$ cat src/rtl/store_narrow_rmw_if.sv
// Store request / data memory port bundle for store_narrow_rmw.
// The slave view is the narrowing block; the master view is the pipeline plus memory.
interface store_narrow_rmw_if #(
  parameter int ADDR_W = 10
);
  logic              req_valid;
  logic              req_ready;
  logic [31:0]       req_addr;
  logic [31:0]       req_data;
  logic [1:0]        req_size;
  logic [ADDR_W-1:0] mem_addr;
  logic              mem_rd_en;
  logic [31:0]       mem_rd_data;
  logic              mem_wr_en;
  logic [31:0]       mem_wr_data;
  logic              done;
  logic              misaligned_err;

  modport slave (
    input  req_valid, req_addr, req_data, req_size, mem_rd_data,
    output req_ready, mem_addr, mem_rd_en, mem_wr_en, mem_wr_data, done, misaligned_err
  );

  modport master (
    output req_valid, req_addr, req_data, req_size, mem_rd_data,
    input  req_ready, mem_addr, mem_rd_en, mem_wr_en, mem_wr_data, done, misaligned_err
  );
endinterface

$ cat src/rtl/store_narrow_rmw.sv
// Narrows a register value to byte/half/word and stores it into a word-wide memory
// without byte enables, using read-modify-write for sub-word stores.
module store_narrow_rmw #(
  parameter int ADDR_W = 10
) (
  input logic               clk,
  input logic               reset,
  store_narrow_rmw_if.slave bus
);
  localparam logic [1:0] SZ_BYTE = 2'b00;
  localparam logic [1:0] SZ_HALF = 2'b01;
  localparam logic [1:0] SZ_WORD = 2'b10;

  typedef enum logic [1:0] {IDLE, READ, MERGE, WRITE} state_t;

  state_t            state_q, state_d;
  logic [ADDR_W-1:0] waddr_q;
  logic [1:0]        lane_q;
  logic [1:0]        size_q;
  logic [15:0]       data_q;
  logic [31:0]       wr_data_q;
  logic [31:0]       merged;
  logic              err_q;
  logic              accept;
  logic              aligned;
  logic              unused_addr_bits;

  // Upper address bits fall outside the memory; stores wrap modulo its size.
  assign unused_addr_bits = ^bus.req_addr[31:ADDR_W+2];

  assign accept = bus.req_valid && bus.req_ready;

  always_comb begin
    // NOTE: every always_comb output gets a default first so no path infers a latch.
    aligned = 1'b0;
    case (bus.req_size)
      SZ_BYTE: aligned = 1'b1;
      SZ_HALF: aligned = ~bus.req_addr[0];
      SZ_WORD: aligned = (bus.req_addr[1:0] == 2'b00);
      default: aligned = 1'b0;
    endcase
  end

  always_comb begin
    state_d = state_q;
    case (state_q)
      IDLE:    if (accept && aligned) state_d = (bus.req_size == SZ_WORD) ? WRITE : READ;
      READ:    state_d = MERGE;
      MERGE:   state_d = WRITE;
      WRITE:   state_d = IDLE;
      default: state_d = IDLE;
    endcase
  end

  // Only the selected lane(s) are replaced; the rest of the word is preserved.
  always_comb begin
    merged = bus.mem_rd_data;
    if (size_q == SZ_BYTE) merged[{lane_q, 3'b000} +: 8]   = data_q[7:0];
    else                   merged[{lane_q[1], 4'b0000} +: 16] = data_q;
  end

  always_ff @(posedge clk or posedge reset) begin
    // NOTE: sequential state uses non-blocking assignments so all flops update together.
    if (reset) state_q <= IDLE;
    else       state_q <= state_d;
  end

  always_ff @(posedge clk or posedge reset) begin
    if (reset) begin
      waddr_q   <= '0;
      lane_q    <= '0;
      size_q    <= '0;
      data_q    <= '0;
      wr_data_q <= '0;
      err_q     <= 1'b0;
    end else begin
      err_q <= accept && !aligned;
      if (accept && aligned) begin
        waddr_q <= bus.req_addr[ADDR_W+1:2];
        lane_q  <= bus.req_addr[1:0];
        size_q  <= bus.req_size;
        data_q  <= bus.req_data[15:0];
        if (bus.req_size == SZ_WORD) wr_data_q <= bus.req_data;
      end
      if (state_q == MERGE) wr_data_q <= merged;
    end
  end

  assign bus.req_ready      = (state_q == IDLE) && !reset;
  assign bus.mem_addr       = waddr_q;
  assign bus.mem_rd_en      = (state_q == READ);
  assign bus.mem_wr_en      = (state_q == WRITE);
  assign bus.mem_wr_data    = wr_data_q;
  assign bus.done           = (state_q == WRITE);
  assign bus.misaligned_err = err_q;
endmodule
$ cat src/flat_wrapper.sv
// flat-port wrapper written by rule: the top's interface ports become plain ports
module store_narrow_rmw_flat 
#(
  parameter int ADDR_W = 10
)
  (clk, reset, bus_req_valid, bus_req_addr, bus_req_data, bus_req_size, bus_mem_rd_data, bus_req_ready, bus_mem_addr, bus_mem_rd_en, bus_mem_wr_en, bus_mem_wr_data, bus_done, bus_misaligned_err);
  store_narrow_rmw_if #(.ADDR_W(ADDR_W)) bus_i ();
  input logic clk;
  input logic reset;
  input wire logic [$bits(bus_i.req_valid)-1:0] bus_req_valid;
  input wire logic [$bits(bus_i.req_addr)-1:0] bus_req_addr;
  input wire logic [$bits(bus_i.req_data)-1:0] bus_req_data;
  input wire logic [$bits(bus_i.req_size)-1:0] bus_req_size;
  input wire logic [$bits(bus_i.mem_rd_data)-1:0] bus_mem_rd_data;
  output wire logic [$bits(bus_i.req_ready)-1:0] bus_req_ready;
  output wire logic [$bits(bus_i.mem_addr)-1:0] bus_mem_addr;
  output wire logic [$bits(bus_i.mem_rd_en)-1:0] bus_mem_rd_en;
  output wire logic [$bits(bus_i.mem_wr_en)-1:0] bus_mem_wr_en;
  output wire logic [$bits(bus_i.mem_wr_data)-1:0] bus_mem_wr_data;
  output wire logic [$bits(bus_i.done)-1:0] bus_done;
  output wire logic [$bits(bus_i.misaligned_err)-1:0] bus_misaligned_err;
  assign bus_i.req_valid = bus_req_valid;
  assign bus_i.req_addr = bus_req_addr;
  assign bus_i.req_data = bus_req_data;
  assign bus_i.req_size = bus_req_size;
  assign bus_i.mem_rd_data = bus_mem_rd_data;
  assign bus_req_ready = bus_i.req_ready;
  assign bus_mem_addr = bus_i.mem_addr;
  assign bus_mem_rd_en = bus_i.mem_rd_en;
  assign bus_mem_wr_en = bus_i.mem_wr_en;
  assign bus_mem_wr_data = bus_i.mem_wr_data;
  assign bus_done = bus_i.done;
  assign bus_misaligned_err = bus_i.misaligned_err;
  store_narrow_rmw #(.ADDR_W(ADDR_W)) u_core (.clk(clk), .reset(reset), .bus(bus_i));
endmodule
$ cat config.mk
export PLATFORM = asap7
export DESIGN_NAME = store_narrow_rmw_flat
export DESIGN_NICKNAME = d
export VERILOG_FILES = /design/src/rtl/store_narrow_rmw_if.sv /design/src/rtl/store_narrow_rmw.sv /design/src/flat_wrapper.sv
export SDC_FILE = /design/constraint.sdc
export NUM_CORES = 1
export LEC_CHECK = 0
export BUFFER_PORTS_ARGS = -buffer_cell BUFx2_ASAP7_75t_R
export CELL_PAD_IN_SITES_DETAIL_PLACEMENT = 0
export CELL_PAD_IN_SITES_GLOBAL_PLACEMENT = 2
export CORE_MARGIN = 1
export CORE_UTILIZATION = 36
export CORNER = TC
export CTS_CLUSTER_SIZE = 20
export DETAILED_ROUTE_END_ITERATION = 12
export PLACE_DENSITY_LB_ADDON = 0.08
export SYNTH_ARGS = -nofsm -noshare
export SYNTH_HDL_FRONTEND = slang
export SYNTH_SLANG_ARGS = --single-unit
$ cat constraint.sdc
# times in ps, capacitances in fF
create_clock -name clk -period 730 [get_ports clk]
set_input_delay 36.5 -clock clk [delete_from_list [all_inputs] [get_ports clk]]
set_output_delay 36.5 -clock clk [all_outputs]
set_load 1 [all_outputs]
======== After elaboration in Yosys (flattened, before gate mapping) ========
Index checks and enable logic that the tools add are counted.
word-level totals
  bits in registers ....................... 65
  input bits .............................. 101
  output and inout port bits .............. 47
  word-level logic and storage cells ...... 43
cells by class
  $add $sub $neg .......................... 2
  eq/ne operators ......................... 6
  shift operators ......................... 4
  mux-type cells .......................... 10
  bitwise gates (word level) .............. 1
  reductions and logical operators ........ 13
operators by type and width
  kind                                                   count
  two-way mux 32 bit                                     4
  bitwise mux 32 bit                                     2
  variable shift 16 x 7 -> 32 bit, first input constant  1
  variable shift 8 x 7 -> 32 bit, first input constant   1
  indexed part select 16 x 7 -> 32 bit                   1
  indexed part select 8 x 7 -> 32 bit                    1
  negator 5 -> 7 bit                                     2
  logical NOT 2 bit                                      4
  one-hot mux 2 bit (4 select lines)                     1
  equality test 2 bit, second input constant             3
  equality test 2 x 1 -> 1 bit, second input constant    2
  logical AND 1 bit                                      4
  two-way mux 2 bit                                      2
  nonzero test 2 bit                                     2
  one-hot mux 1 bit (3 select lines)                     1
  logical NOT 1 bit                                      2
  != test 2 x 1 -> 1 bit, second input constant          1
  AND reduction 2 bit                                    1
  NOT 1 bit                                              1

======== Depth between registers and ports, before layout ========
Gate-level depths: netlist of run 1.
  word-level depth ........................ 6
  depth in mapped cells ................... 7
  depth with buffers taken out ............ 4

======== Worst setup path before layout of run 1 ========
Ideal clock, no wire load.
  path type ............................... input -> register
  start point ............................. in reset
  end point ............................... reg u_core.wr_data_q[0] (netlist: u_core.bus.mem_wr_data[0])
  library setup time ...................... 19.0 ps
  arrival time ............................ 397.5 ps
  data required time ...................... 711.0 ps
  slack ................................... 313.5 ps
  cell stages on the path ................. 5
  buffers on the path ..................... 1
  cells stage by stage .................... INVx1 > AND5x2 > BUFx3 > AND2x2 > AO211x2
between the ends
  word-level cells in the longest chain between the ends .. 6
ends and longest elaborated chain
  element                        line                    source
  start, declared                flat_wrapper.sv:9       input logic reset;
  logical NOT 1 bit (no line)    -
  logical AND 1 bit              store_narrow_rmw.sv:89  assign bus.req_ready = (state_q == IDLE) && !reset;
  logical AND 1 bit              store_narrow_rmw.sv:31  assign accept = bus.req_valid && bus.req_ready;
  logical AND 1 bit              store_narrow_rmw.sv:78  if (accept && aligned) begin
  nonzero test 2 bit (no line)   -
  AND reduction 2 bit (no line)  -
  end signal, assigned           store_narrow_rmw.sv:83  if (bus.req_size == SZ_WORD) wr_data_q <= bus.req_data;
  end signal, assigned           store_narrow_rmw.sv:85  if (state_q == MERGE) wr_data_q <= merged;
  end, declared                  store_narrow_rmw.sv:21  logic [31:0] wr_data_q;
No other way between the ends.
A chain may end at the register's enable or synchronous reset.

======== Final worst setup path of run 1 ========
  start point ............................. reg u_core.lane_q[0]
  end point ............................... reg u_core.wr_data_q[15] (netlist: u_core.bus.mem_wr_data[15])
between the ends
  word-level cells in the longest chain between the ends .. 5
  elaborated cells between the ends (all ways) .. 6
  classes of those cells .................. add/sub (1); shift (2); mux (3)
ends and longest elaborated chain
  element                                                                                       line                    source
  start, declared                                                                               store_narrow_rmw.sv:18  logic [1:0] lane_q;
  start signal, assigned                                                                        store_narrow_rmw.sv:80  lane_q <= bus.req_addr[1:0];
  negator 5 -> 7 bit (*)                                                                        store_narrow_rmw.sv:58  if (size_q == SZ_BYTE) merged[{lane_q, 3'b000} +: 8] = data_q[7:0];
  indexed part select 8 x 7 -> 32 bit / variable shift 8 x 7 -> 32 bit (equally long branches)  store_narrow_rmw.sv:58
  bitwise mux 32 bit (*)                                                                        store_narrow_rmw.sv:58
  two-way mux 32 bit (*)                                                                        store_narrow_rmw.sv:58
  two-way mux 32 bit (*)                                                                        store_narrow_rmw.sv:85
Mark *: on every way between the ends. The rest lies on a longest branch, timed or not.

==> out/qor.yml, run 1 <==
run_status: "complete, no violations"
crit_chain: "INVx1 > NAND2x1 > OA211x2 > OA33x2"
cts-root-to-sink-buffers: 2
cts.repair.resized: 0
combined_area_of_the_multi_input_logic_cells_um2: 28.7
slew_at_the_pin_closest_to_its_max_slew_limit_ps: 239
timing.final.setup_violations: 0
yosys-top-cells-area: "DFFASRHQNx1_ASAP7_75t_R (42%), AO21x1_ASAP7_75t_R (6.4%), AO211x2_ASAP7_75t_R (6.3%), OA211x2_ASAP7_75t_R (6.3%), OA21x2_ASAP7_75t_R (5.3%)"
fin_nets: 703
maxClockFrequency_mhz: 2700
fp.coreArea_um2: 162
route.final.wire_length_mm: 1.68
p_per_area_nw_per_um2: 9280
floorplan.io_pins: 148
grt_pass1_vias: 4662
critPathLaunchType: "flip-flop"
hold_viol_final: 0
routed_wl_per_cell_um: 2.39
synth_area_leader_cell: "DFFASRHQNx1_ASAP7_75t_R"
timing.critical_path.max_delay_family: "flip-flops"
post_synth_instance_area_um2: 59.2
floorplan.initialDensity_pct: 36.6
cts_htree_levels: 3
global_route_wire_length_before_repair_mm: 2.53
most_common_library_cell_in_the_layout_ignoring_fill_and_taps: "BUFx2_ASAP7_75t_R"
pre_cts_slack_ps: 363
post-route-drc-count: 0
grt_remaining_overflow: 0
clkSlewWorstSetupHoldPaths_ps: 22
row_count: 47
fp.dieH_um: 14.8
seq_area_um2: 24.6
critPathCaptureType: "flip-flop"
area_delta_synth_final_pct: 24.0
worst-endpoint-required_ps: 786
fillerInstances: 900
number_of_nets_still_failing_antenna_checks_after_routing: 0
routed_via_density: 7.28
fin_max_slew_vios: 0
clock-root-buffer: "BUFx4_ASAP7_75t_R"
worst_skew_pair.late_latency_ps: 62
synthesis.area_per_instance_um2: 0.137
timing.final.ws_setup_ps: 359
drv_cap: 0
synth.yosys.seq_area_share_pct: 41.6
last_weighted_congestion_value_of_the_routability_driven_placer: 0.563
cpMaxStageDelayCell: "DFFASRHQNx1_ASAP7_75t_R"
finalWorstPathRequiredPeriod_ps: 371
leakagePower_nw: 49.1
synth.top_cell.area_share_pct: 41.6
ys_warn_count: 1
cp.arrival_ps: 426
layout_worst_path_cycle_share_pct: 50.8
numPortBuffers: 127
pin_count_of_the_biggest_net_entering_global_routing: 67
initialDrtViolationCount: 160
antenna_cells: 0
synth_cell_type_count: 26
layout.cells.most_common_list: "BUFx2_ASAP7_75t_R (131), DFFASRHQNx1_ASAP7_75t_R (65), TIEHIx1_ASAP7_75t_R (65)"
cts_tree: "built"
vias: 5101
syn-instance-count: 431
timing.hold.worst.class: "in2reg"
grtUsageTotal_pct: 9.21
ir_drop_v: 0.00173
fin_skew_ps: 3.42
number_of_buffer_and_inverter_stages_on_the_critical_path: 1
finalSetupTns_ps: 0
timing.setup.critical_path_class: "reg2reg"
clock_sink_count: 65
hpwl_mm: 1.12
rsz0062_at_grt: "no"
synth-seq-cells: 65
critPathMaxStageDelay_ps: 108
timing.max_slew.rel_slack_pct: 25.4
timing.critical_path.fanout_max: 20
width_of_the_die_um: 14.8
fp.dieArea_um2: 220
numCtsBuffers: 9
drt-pass1-iter-count: 4
final_layout_size_suffix_gt1_share_pct: 47.0
[cell usage after synthesis]
| library cell | instances |
|---|---|
| AND2x4_ASAP7_75t_R | 1 |
| AO21x1_ASAP7_75t_R | 43 |
| OA21x2_ASAP7_75t_R | 31 |
| NOR2x2_ASAP7_75t_R | 1 |
| BUFx2_ASAP7_75t_R | 30 |
| AO211x2_ASAP7_75t_R | 16 |
| AND2x2_ASAP7_75t_R | 28 |
| TIEHIx1_ASAP7_75t_R | 1 |
| OA33x2_ASAP7_75t_R | 16 |
| OR2x2_ASAP7_75t_R | 9 |
| AND3x1_ASAP7_75t_R | 19 |
| NAND2x1_ASAP7_75t_R | 12 |
| AOI21x1_ASAP7_75t_R | 2 |
| NOR3x1_ASAP7_75t_R | 1 |
| AO22x1_ASAP7_75t_R | 8 |
| NOR2x1_ASAP7_75t_R | 3 |
| INVx2_ASAP7_75t_R | 1 |
| BUFx3_ASAP7_75t_R | 3 |
| AND5x2_ASAP7_75t_R | 1 |
| OR3x1_ASAP7_75t_R | 31 |
| OR5x1_ASAP7_75t_R | 1 |
| INVx1_ASAP7_75t_R | 65 |
| DFFASRHQNx1_ASAP7_75t_R | 65 |
| AO32x1_ASAP7_75t_R | 8 |
| BUFx6f_ASAP7_75t_R | 3 |
| OA211x2_ASAP7_75t_R | 32 |
[state kept, by name, summed over array words and instances (netlist names)]
register,flops
u_core.bus.mem_wr_data,32
u_core.data_q,16
u_core.bus.mem_addr,10
u_core.lane_q,2
u_core.size_q,2
u_core.state_q,2
u_core.bus.misaligned_err,1
[layer usage]
metal | GRT usage (%) | wire length [um] | vias up | share of wire (%)
M7 | 0 | 0 | - | 0
M6 | 0 | 0 | 0 | 0
M5 | 3.67 | 78 | 0 | 4.6
M4 | 3.00 | 184 | 90 | 11
M3 | 17.1 | 750 | 385 | 45
M2 | 21.6 | 664 | 2823 | 40
M1 | - | - | 1803 | -
[repair_timing]
action                                  in CTS  in global routing
endpoints found under the setup margin       0                  0
setup buffers                                0                  0
hold endpoints to repair                     2                  0
hold buffers                                 2                  0
[kinds of logic after synthesis]
group | Yosys count | synth area share (%)
buf+inv | 102 | 9.78
compound gates | 156 | 32.0
simple gates | 107 | 16.5
other cells | 1 | 0.0739
flops | 65 | 41.6
[per-stage QoR]
step	power (mW)	std cells	hold WS, ps	utilization [%]	cell area [um^2]
final	0.681	701	8.63	45.4	73.4
after global routing	0.709	701	3.71	45.4	73.4
after CTS	0.683	701	6.21	45.4	73.4
after detailed placement	0.601	683	60.9	44.1	71.4
after global placement	0.599	683	60.2	44.1	71.4
after floorplan	0.525	495	38.1	-	62.0
[area by class of cell]
cell class	instances	share of cell area, %
multi-input cells	263	39.1
flip-flops and latches	65	33.6
repair buffers	132	13.2
inverters	66	3.97
tie cells	65	3.87
well taps	94	3.73
clock buffers	15	2.44
clock inverters	1	0.0993
[tightest hold or removal path: cells and delay by family]
kind	cells	cell delay, ps
AO/OA/AOI/OAI	1	18
buffers and inverters	1	15
AND/OR/NAND/NOR	1	19
[worst paths after layout]
kind	slack (ps)	startpoint	depth (start not counted)	to
setup / recovery	359	u_core.lane_q[0]$_DFFE_PP0P_	4	u_core.bus.mem_wr_data[15]$_DFFE_PP0P_
hold / removal	9	bus_req_data[22]	3	u_core.bus.mem_wr_data[22]$_DFFE_PP0P_
setup reg to reg	359	u_core.lane_q[0]$_DFFE_PP0P_	4	u_core.bus.mem_wr_data[15]$_DFFE_PP0P_
hold reg to reg	72	u_core.bus.mem_addr[4]$_DFFE_PP0P_	2	u_core.bus.mem_addr[4]$_DFFE_PP0P_
max in group asynchronous	645	reset	3	u_core.bus.mem_wr_data[18]$_DFFE_PP0P_
min in group asynchronous	37	reset	3	u_core.bus.mem_addr[1]$_DFFE_PP0P_
[power by group]
part / switching (mW) / internal, mW / total [mW]
clock network: 0.0380 / 0.0446 / 0.0826
logic: 0.191 / 0.196 / 0.386
registers: 0.0257 / 0.187 / 0.212
total: 0.254 / 0.427 / 0.681
No activity file was read; power rests on OpenSTA's default activity.
==> run 2: changes to the inputs <==
--- a/config.mk
+++ b/config.mk
@@ -9,7 +9,7 @@
 export CELL_PAD_IN_SITES_DETAIL_PLACEMENT = 0
 export CELL_PAD_IN_SITES_GLOBAL_PLACEMENT = 2
 export CORE_MARGIN = 1
-export CORE_UTILIZATION = 36
+export CORE_UTILIZATION = 30
 export CORNER = TC
 export CTS_CLUSTER_SIZE = 20
 export DETAILED_ROUTE_END_ITERATION = 12
==> constraint.sdc (replaced) <==
# times in ps, capacitances in fF
create_clock -name clk -period 316 [get_ports clk]
set_input_delay 15.8 -clock clk [delete_from_list [all_inputs] [get_ports clk]]
set_output_delay 15.8 -clock clk [all_outputs]
set_load 1 [all_outputs]
==> run 2 against run 1 <==
Utilization decreased by 4.2 points. Sequential share of layout area decreased by 2.5 points. Clock power increased to 2.6 times the previous value. Sequential power increased by 130%. Routed wire length increased by 6.0%. Clock-buffer cell count decreased by 1. Combinational power increased to 2.6 times the previous value. Maximum frequency increased by 30%. Hold slack got worse by 3.6 ps. Final area increased by 8.1%.
==> out/qor.yml, run 2 (same netlist as run 1, synthesis figures left out) <==
top_layer: "M5"  # unchanged
power.net_switching_uw: 618  # was 254 uW
routed-wl-m3_um: 793  # was 750 um
clock-root-buffer: "BUFx4_ASAP7_75t_R"  # unchanged
worst_skew_pair.late_latency_ps: 63  # was 62 ps
critPathCaptureType: "flip-flop"  # unchanged
leakagePower_nw: 55.6  # was 49.1 nW
max_ffs_per_register: 32  # unchanged
layout.cells.most_common_list: "BUFx2_ASAP7_75t_R (188), DFFASRHQNx1_ASAP7_75t_R (65), TIEHIx1_ASAP7_75t_R (65)"  # was BUFx2_ASAP7_75t_R (131), DFFASRHQNx1_ASAP7_75t_R (65), TIEHIx1_ASAP7_75t_R (65)
number_of_nets_still_failing_antenna_checks_after_routing: 0  # unchanged
cp.arrival_ps: 331  # was 426 ps
fin_skew_ps: 4.08  # was 3.42 ps
p_sw_share_pct: 36.8  # was 37.3%
routed_via_density: 6.70  # was 7.28
hold_viol_final: 0  # unchanged
fin_max_slew_vios: 0  # unchanged
last_weighted_congestion_value_of_the_routability_driven_placer: 0.550  # was 0.563
pin_count_of_the_biggest_net_entering_global_routing: 66  # was 67
clkSlewWorstSetupHoldPaths_ps: 23  # was 22 ps
clock_sink_count: 65  # unchanged
timing.final.ws_setup_ps: 31.9  # was 359 ps
routedLengthm2_um: 752  # was 664 um
ir_drop_v: 0.00431  # was 0.00173 V
fp.coreArea_um2: 193  # was 162 um^2
r2r_end: "u_core.bus.mem_wr_data[9]$_DFFE_PP0P_"  # was u_core.bus.mem_wr_data[15]$_DFFE_PP0P_
timing.critical_path.fanout_max: 16  # was 20
timing.reg2reg.setup_slack_ps: 32  # was 359 ps
fin_nets: 776  # was 703
run_status: "complete, no violations"  # unchanged
rsz0062_at_grt: "no"  # unchanged
drv_cap: 0  # unchanged
width_of_the_die_um: 16.0  # was 14.8 um
timing.setup.critical_path_class: "reg2reg"  # unchanged
finalSetupTns_ps: 0  # unchanged
timing.max_slew.rel_slack_pct: 31.5  # was 25.4%
finalWorstPathRequiredPeriod_ps: 284  # was 371 ps
area_delta_synth_final_pct: 34.1  # was 24.0%
floorplan.initialDensity_pct: 30.7  # was 36.6%
fillerInstances: 1030  # was 900
grt_pass1_vias: 4932  # was 4,662
comb_power_share_pct: 58.7  # was 56.7%
most_common_library_cell_in_the_layout_ignoring_fill_and_taps: "BUFx2_ASAP7_75t_R"  # unchanged
cts_htree_levels: 3  # unchanged
critPathLaunchType: "flip-flop"  # unchanged
slew_at_the_pin_closest_to_its_max_slew_limit_ps: 219  # was 239 ps
cts-root-to-sink-buffers: 2  # unchanged
grtUsageTotal_pct: 8.36  # was 9.21%
proportion_of_power_drawn_by_flip_flops_and_latches_pct: 28.6  # was 31.2%
vias: 5240  # was 5,101
p_per_area_nw_per_um2: 21200  # was 9280 nW/um^2
cp-endpoint: "u_core.bus.mem_wr_data[9]$_DFFE_PP0P_"  # was u_core.bus.mem_wr_data[15]$_DFFE_PP0P_
hpwl_mm: 1.26  # was 1.12 mm
pre_cts_slack_ps: 40.6  # was 363 ps
worst_r2r_startpoint: "u_core.state_q[1]$_DFFE_PP0P_"  # was u_core.lane_q[0]$_DFFE_PP0P_
m4_wirelength_um: 143  # was 184 um
timing.final.setup_violations: 0  # unchanged
layout_worst_path_cycle_share_pct: 89.9  # was 50.8%
power_frac_clock_pct: 12.7  # was 12.1%
drt-pass1-iter-count: 4  # unchanged
initialDrtViolationCount: 108  # was 160
numPortBuffers: 127  # unchanged
final_layout_size_suffix_gt1_share_pct: 52.6  # was 47.0%
cellInternalPower_mw: 1.06  # was 427 uW
cts_hold_buf: 58  # was 2
post-route-drc-count: 0  # unchanged
grt_remaining_overflow: 0  # unchanged
maxClockFrequency_mhz: 3520  # was 2700 MHz
row_count: 51  # was 47
route.final.wire_length_mm: 1.78  # was 1.68 mm
floorplan.io_pins: 148  # unchanged
fp.dieH_um: 16.0  # was 14.8 um
timing.hold.worst.class: "in2reg"  # unchanged
fp.dieArea_um2: 257  # was 220 um^2
numCtsBuffers: 9  # unchanged
cts.repair.resized: 0  # unchanged
global_route_wire_length_before_repair_mm: 2.67  # was 2.53 mm
antenna_cells: 0  # unchanged
cts.repair_timing.setup_buffer_count: 0  # unchanged
routed_wl_per_cell_um: 2.27  # was 2.39 um
r2r.worst_path.cells: 4  # unchanged
startpoint: "u_core.state_q[1]$_DFFE_PP0P_"  # was u_core.lane_q[0]$_DFFE_PP0P_
cts_tree: "built"  # unchanged
worst-endpoint-required_ps: 363  # was 786 ps
final_core_utilization_pct: 41.2  # was 45.4%
==> run 2: cell types whose count changed in the layout (fill, tap and decap cells not counted) <==
cell / before / now
BUFx3_ASAP7_75t_R: 3 / 17
BUFx10_ASAP7_75t_R: 1 / 4
BUFx2_ASAP7_75t_R: 131 / 188
INVx4_ASAP7_75t_R: 0 / 1
BUFx8_ASAP7_75t_R: 3 / 1
==> run 2: worst min-delay path by stage <==
stage | to | cells after the start | slack, ps | start
global placement | u_core.bus.misaligned_err$_DFF_PP0_ | 2 | 40 | bus_req_valid
finish | u_core.bus.mem_wr_data[26]$_DFFE_PP0P_ | 3 | 5 | bus_req_data[26]
detailed placement | u_core.bus.misaligned_err$_DFF_PP0_ | 2 | 41 | bus_req_valid
CTS | u_core.bus.mem_wr_data[31]$_DFFE_PP0P_ | 3 | 1 | bus_req_data[31]
floorplan | u_core.bus.misaligned_err$_DFF_PP0_ | 1 | 17 | bus_req_valid
global route | u_core.bus.mem_wr_data[28]$_DFFE_PP0P_ | 3 | 0.5 | bus_req_data[28]
==> run 2: routing by layer <==
| metal | global-route usage [%] | vias up |
|---|---|---|
| M1 | - | 1949 |
| M2 | 19.6 | 2890 |
| M3 | 15.6 | 323 |
| M4 | 2.43 | 78 |
| M5 | 3.45 | 0 |
| M6 | 0 | 0 |
| M7 | 0 | - |
==> run 2: area by class of cell <==
cell class                      count  area [um^2]  share of cell area [%]
Sequential cell                    65         24.6                    31.0
Inverter                           66         2.92                    3.67
Tie cell                           65         2.84                    3.58
Timing Repair Buffer              205         15.2                    19.1
Clock inverter                      2        0.160                   0.202
Clock buffer                       14         1.91                    2.41
Multi-Input combinational cell    263         28.7                    36.2
Tap cell                          102         2.97                    3.75
==> run 2: power groups by stage <==
stage	logic, mW	clock network (mW)	registers [mW]
final	0.986	0.214	0.480
after global routing	1.03	0.225	0.487
after CTS	0.988	0.216	0.481
after detailed placement	0.926	0	0.489
after global placement	0.924	0	0.488
after floorplan	0.729	0	0.483
==> run 2: per-stage QoR <==
stage	std cells	hold slack, ps	area (um^2)	power (mW)
after global placement	705	40.2	72.8	1.41
after detailed placement	705	40.5	72.8	1.41
after global routing	782	0.506	79.4	1.75
after CTS	779	1.28	79.1	1.68
after floorplan	495	17.4	62.0	1.21
final	782	5.07	79.4	1.68
==> run 2: worst max-delay path, cell delays in order, from the launching register on <==
cell                     delay, ps
DFFASRHQNx1_ASAP7_75t_R         78
INVx1_ASAP7_75t_R               38
AND3x1_ASAP7_75t_R              80
AO32x1_ASAP7_75t_R              43
OA33x2_ASAP7_75t_R              25
==> run 3: changes to the inputs <==
--- a/config.mk
+++ b/config.mk
@@ -5,7 +5,7 @@
 export SDC_FILE = /design/constraint.sdc
 export NUM_CORES = 1
 export LEC_CHECK = 0
-export BUFFER_PORTS_ARGS = -buffer_cell BUFx2_ASAP7_75t_R
+export BUFFER_PORTS_ARGS = -buffer_cell BUFx4_ASAP7_75t_R
 export CELL_PAD_IN_SITES_DETAIL_PLACEMENT = 0
 export CELL_PAD_IN_SITES_GLOBAL_PLACEMENT = 2
 export CORE_MARGIN = 1
@@ -13,7 +13,7 @@
 export CORNER = TC
 export CTS_CLUSTER_SIZE = 20
 export DETAILED_ROUTE_END_ITERATION = 12
-export PLACE_DENSITY_LB_ADDON = 0.08
+export PLACE_DENSITY = 0.91
 export SYNTH_ARGS = -nofsm -noshare
 export SYNTH_HDL_FRONTEND = slang
 export SYNTH_SLANG_ARGS = --single-unit
==> run 3 against run 2 <==
Clock power shrank 3%. Sequential power is essentially flat. Clock skew shrank 0.89 ps. Largest cell class unchanged.
==> out/qor.yml, run 3 (same netlist as run 1, synthesis figures left out) <==
most_common_library_cell_in_the_layout_ignoring_fill_and_taps: "BUFx4_ASAP7_75t_R"  # was BUFx2_ASAP7_75t_R
fp.dieArea_um2: 257  # unchanged
pin_count_of_the_biggest_net_entering_global_routing: 66  # unchanged
p_per_area_nw_per_um2: 20400  # was 21,200 nW/um^2
cts.repair.resized: 0  # unchanged
max_ffs_per_register: 32  # unchanged
number_of_nets_still_failing_antenna_checks_after_routing: 0  # unchanged
cts_htree_levels: 3  # unchanged
hpwl_mm: 1.23  # was 1.26 mm
numPortBuffers: 127  # unchanged
routedLengthm2_um: 620  # was 752 um
finalWorstPathRequiredPeriod_ps: 286  # was 284 ps
timing.critical_path.fanout_max: 16  # unchanged
leakagePower_nw: 61.9  # was 55.6 nW
m4_wirelength_um: 195  # was 143 um
floorplan.initialDensity_pct: 30.7  # unchanged
fin_skew_ps: 3.18  # was 4.08 ps
layout.cells.most_common_list: "BUFx4_ASAP7_75t_R (136), DFFASRHQNx1_ASAP7_75t_R (65), TIEHIx1_ASAP7_75t_R (65)"  # was BUFx2_ASAP7_75t_R (188), DFFASRHQNx1_ASAP7_75t_R (65), TIEHIx1_ASAP7_75t_R (65)
comb_power_share_pct: 59.2  # was 58.7%
timing.hold.worst.class: "in2reg"  # unchanged
rsz0062_at_grt: "no"  # unchanged
final_layout_size_suffix_gt1_share_pct: 52.1  # was 52.6%
slew_at_the_pin_closest_to_its_max_slew_limit_ps: 204  # was 219 ps
critPathLaunchType: "flip-flop"  # unchanged
maxClockFrequency_mhz: 3500  # was 3520 MHz
global_route_wire_length_before_repair_mm: 2.56  # was 2.67 mm
hold_viol_final: 0  # unchanged
row_count: 51  # unchanged
fillerInstances: 965  # was 1,030
fin_max_slew_vios: 0  # unchanged
cts-root-to-sink-buffers: 2  # unchanged
layout_worst_path_cycle_share_pct: 90.4  # was 89.9%
floorplan.io_pins: 148  # unchanged
run_status: "complete, no violations"  # unchanged
routed_wl_per_cell_um: 2.19  # was 2.27 um
area_delta_synth_final_pct: 39.5  # was 34.1%
cellInternalPower_mw: 1.09  # was 1.06 mW
clock-root-buffer: "BUFx4_ASAP7_75t_R"  # unchanged
grt_pass1_vias: 4914  # was 4,932
drv_cap: 0  # unchanged
proportion_of_power_drawn_by_flip_flops_and_latches_pct: 28.5  # was 28.6%
post-route-drc-count: 0  # unchanged
grt_remaining_overflow: 0  # unchanged
fin_nets: 768  # was 776
routed-wl-m3_um: 788  # was 793 um
clock_sink_count: 65  # unchanged
timing.max_slew.rel_slack_pct: 36.4  # was 31.5%
power_frac_clock_pct: 12.3  # was 12.7%
cp.arrival_ps: 331  # about the same
p_sw_share_pct: 35.5  # was 36.8%
cts_tree: "built"  # unchanged
timing.final.setup_violations: 0  # unchanged
drt-pass1-iter-count: 3  # was 4
ir_drop_v: 0.00519  # was 0.00431 V
initialDrtViolationCount: 129  # was 108
worst-endpoint-required_ps: 361  # was 363 ps
last_weighted_congestion_value_of_the_routability_driven_placer: 0.561  # was 0.550
seq_area_um2: 24.6  # unchanged
routed_via_density: 6.87  # was 6.70
power.net_switching_uw: 599  # was 618 uW
combined_area_of_the_multi_input_logic_cells_um2: 28.7  # unchanged
grtUsageTotal_pct: 7.94  # was 8.36%
holdWs_ps: 3.24  # was 5.07 ps
critPathCaptureType: "flip-flop"  # unchanged
antenna_cells: 0  # unchanged
worst_skew_pair.late_latency_ps: 63  # about the same
width_of_the_die_um: 16.0  # unchanged
vias: 5316  # was 5,240
timing.setup.critical_path_class: "reg2reg"  # unchanged
clkSlewWorstSetupHoldPaths_ps: 22  # was 23 ps
finalSetupTns_ps: 0  # unchanged
fp.dieH_um: 16.0  # unchanged
numCtsBuffers: 9  # unchanged
fp.coreArea_um2: 193  # unchanged
route.final.wire_length_mm: 1.70  # was 1.78 mm
## run 3: power by group through the flow
stage,Sequential (mW),Combinational [mW],Clock (mW)
floorplan,0.483,0.729,0
detailed placement,0.489,0.983,0
global route,0.487,1.05,0.218
finish,0.481,0.999,0.208
CTS,0.481,0.997,0.209
global placement,0.487,0.974,0
## run 3: path summary, 6_finish.rpt
path                       cells past startpoint  slack [ps]                                from                                     end
max                                            4          30       u_core.state_q[1]$_DFFE_PP0P_  u_core.bus.mem_wr_data[11]$_DFFE_PP0P_
min                                            3           3                 bus_mem_rd_data[22]  u_core.bus.mem_wr_data[22]$_DFFE_PP0P_
max reg2reg                                    4          30       u_core.state_q[1]$_DFFE_PP0P_  u_core.bus.mem_wr_data[11]$_DFFE_PP0P_
min reg2reg                                    2          71  u_core.bus.mem_addr[7]$_DFFE_PP0P_      u_core.bus.mem_addr[7]$_DFFE_PP0P_
max in group asynchronous                      3         243                               reset   u_core.bus.mem_wr_data[1]$_DFFE_PP0P_
min in group asynchronous                      3          21                               reset      u_core.bus.mem_addr[5]$_DFFE_PP0P_
## run 3: layout make-up
| type | instances | area share, % |
|---|---|---|
| Clock buffer | 14 | 2.28 |
| Timing Repair Buffer | 197 | 22.3 |
| Tap cell | 102 | 3.60 |
| Sequential cell | 65 | 29.8 |
| Multi-Input combinational cell | 263 | 34.8 |
| Inverter | 66 | 3.53 |
| Clock inverter | 2 | 0.212 |
| Tie cell | 65 | 3.44 |
## run 3: worst max-delay path: stages, from the launching register on
cell                     delay [ps]
DFFASRHQNx1_ASAP7_75t_R          78
INVx1_ASAP7_75t_R                37
AND3x1_ASAP7_75t_R               79
AO32x1_ASAP7_75t_R               44
OA33x2_ASAP7_75t_R               26
## run 3: routing by layer
layer	track usage (%)	part of all wire [%]	vias up
M1	-	-	1933
M2	17.3	37	2849
M3	15.4	46	445
M4	3.15	11	89
M5	3.11	5.4	0
M6	0	0	0
M7	0	0	-
## run 3: metrics by stage
stage | total power, mW | worst slack, ps | cells | instance area, um^2 | util (%)
global placement | 1.46 | 43.6 | 704 | 76.6 | 39.8
floorplan | 1.21 | 35.5 | 495 | 62.0 | -
detailed placement | 1.47 | 40.2 | 704 | 76.6 | 39.8
finish | 1.69 | 30.2 | 774 | 82.6 | 42.9
CTS | 1.69 | 35.0 | 758 | 81.4 | 42.3
global route | 1.75 | 25.9 | 774 | 82.6 | 42.9
## run 3: what timing repair did
| item | 4_1_cts | 5_1_grt |
|---|---|---|
| hold buffers | 38 | 16 |
| setup buffers | 0 | 0 |
| endpoints found under the hold margin | 39 | 16 |
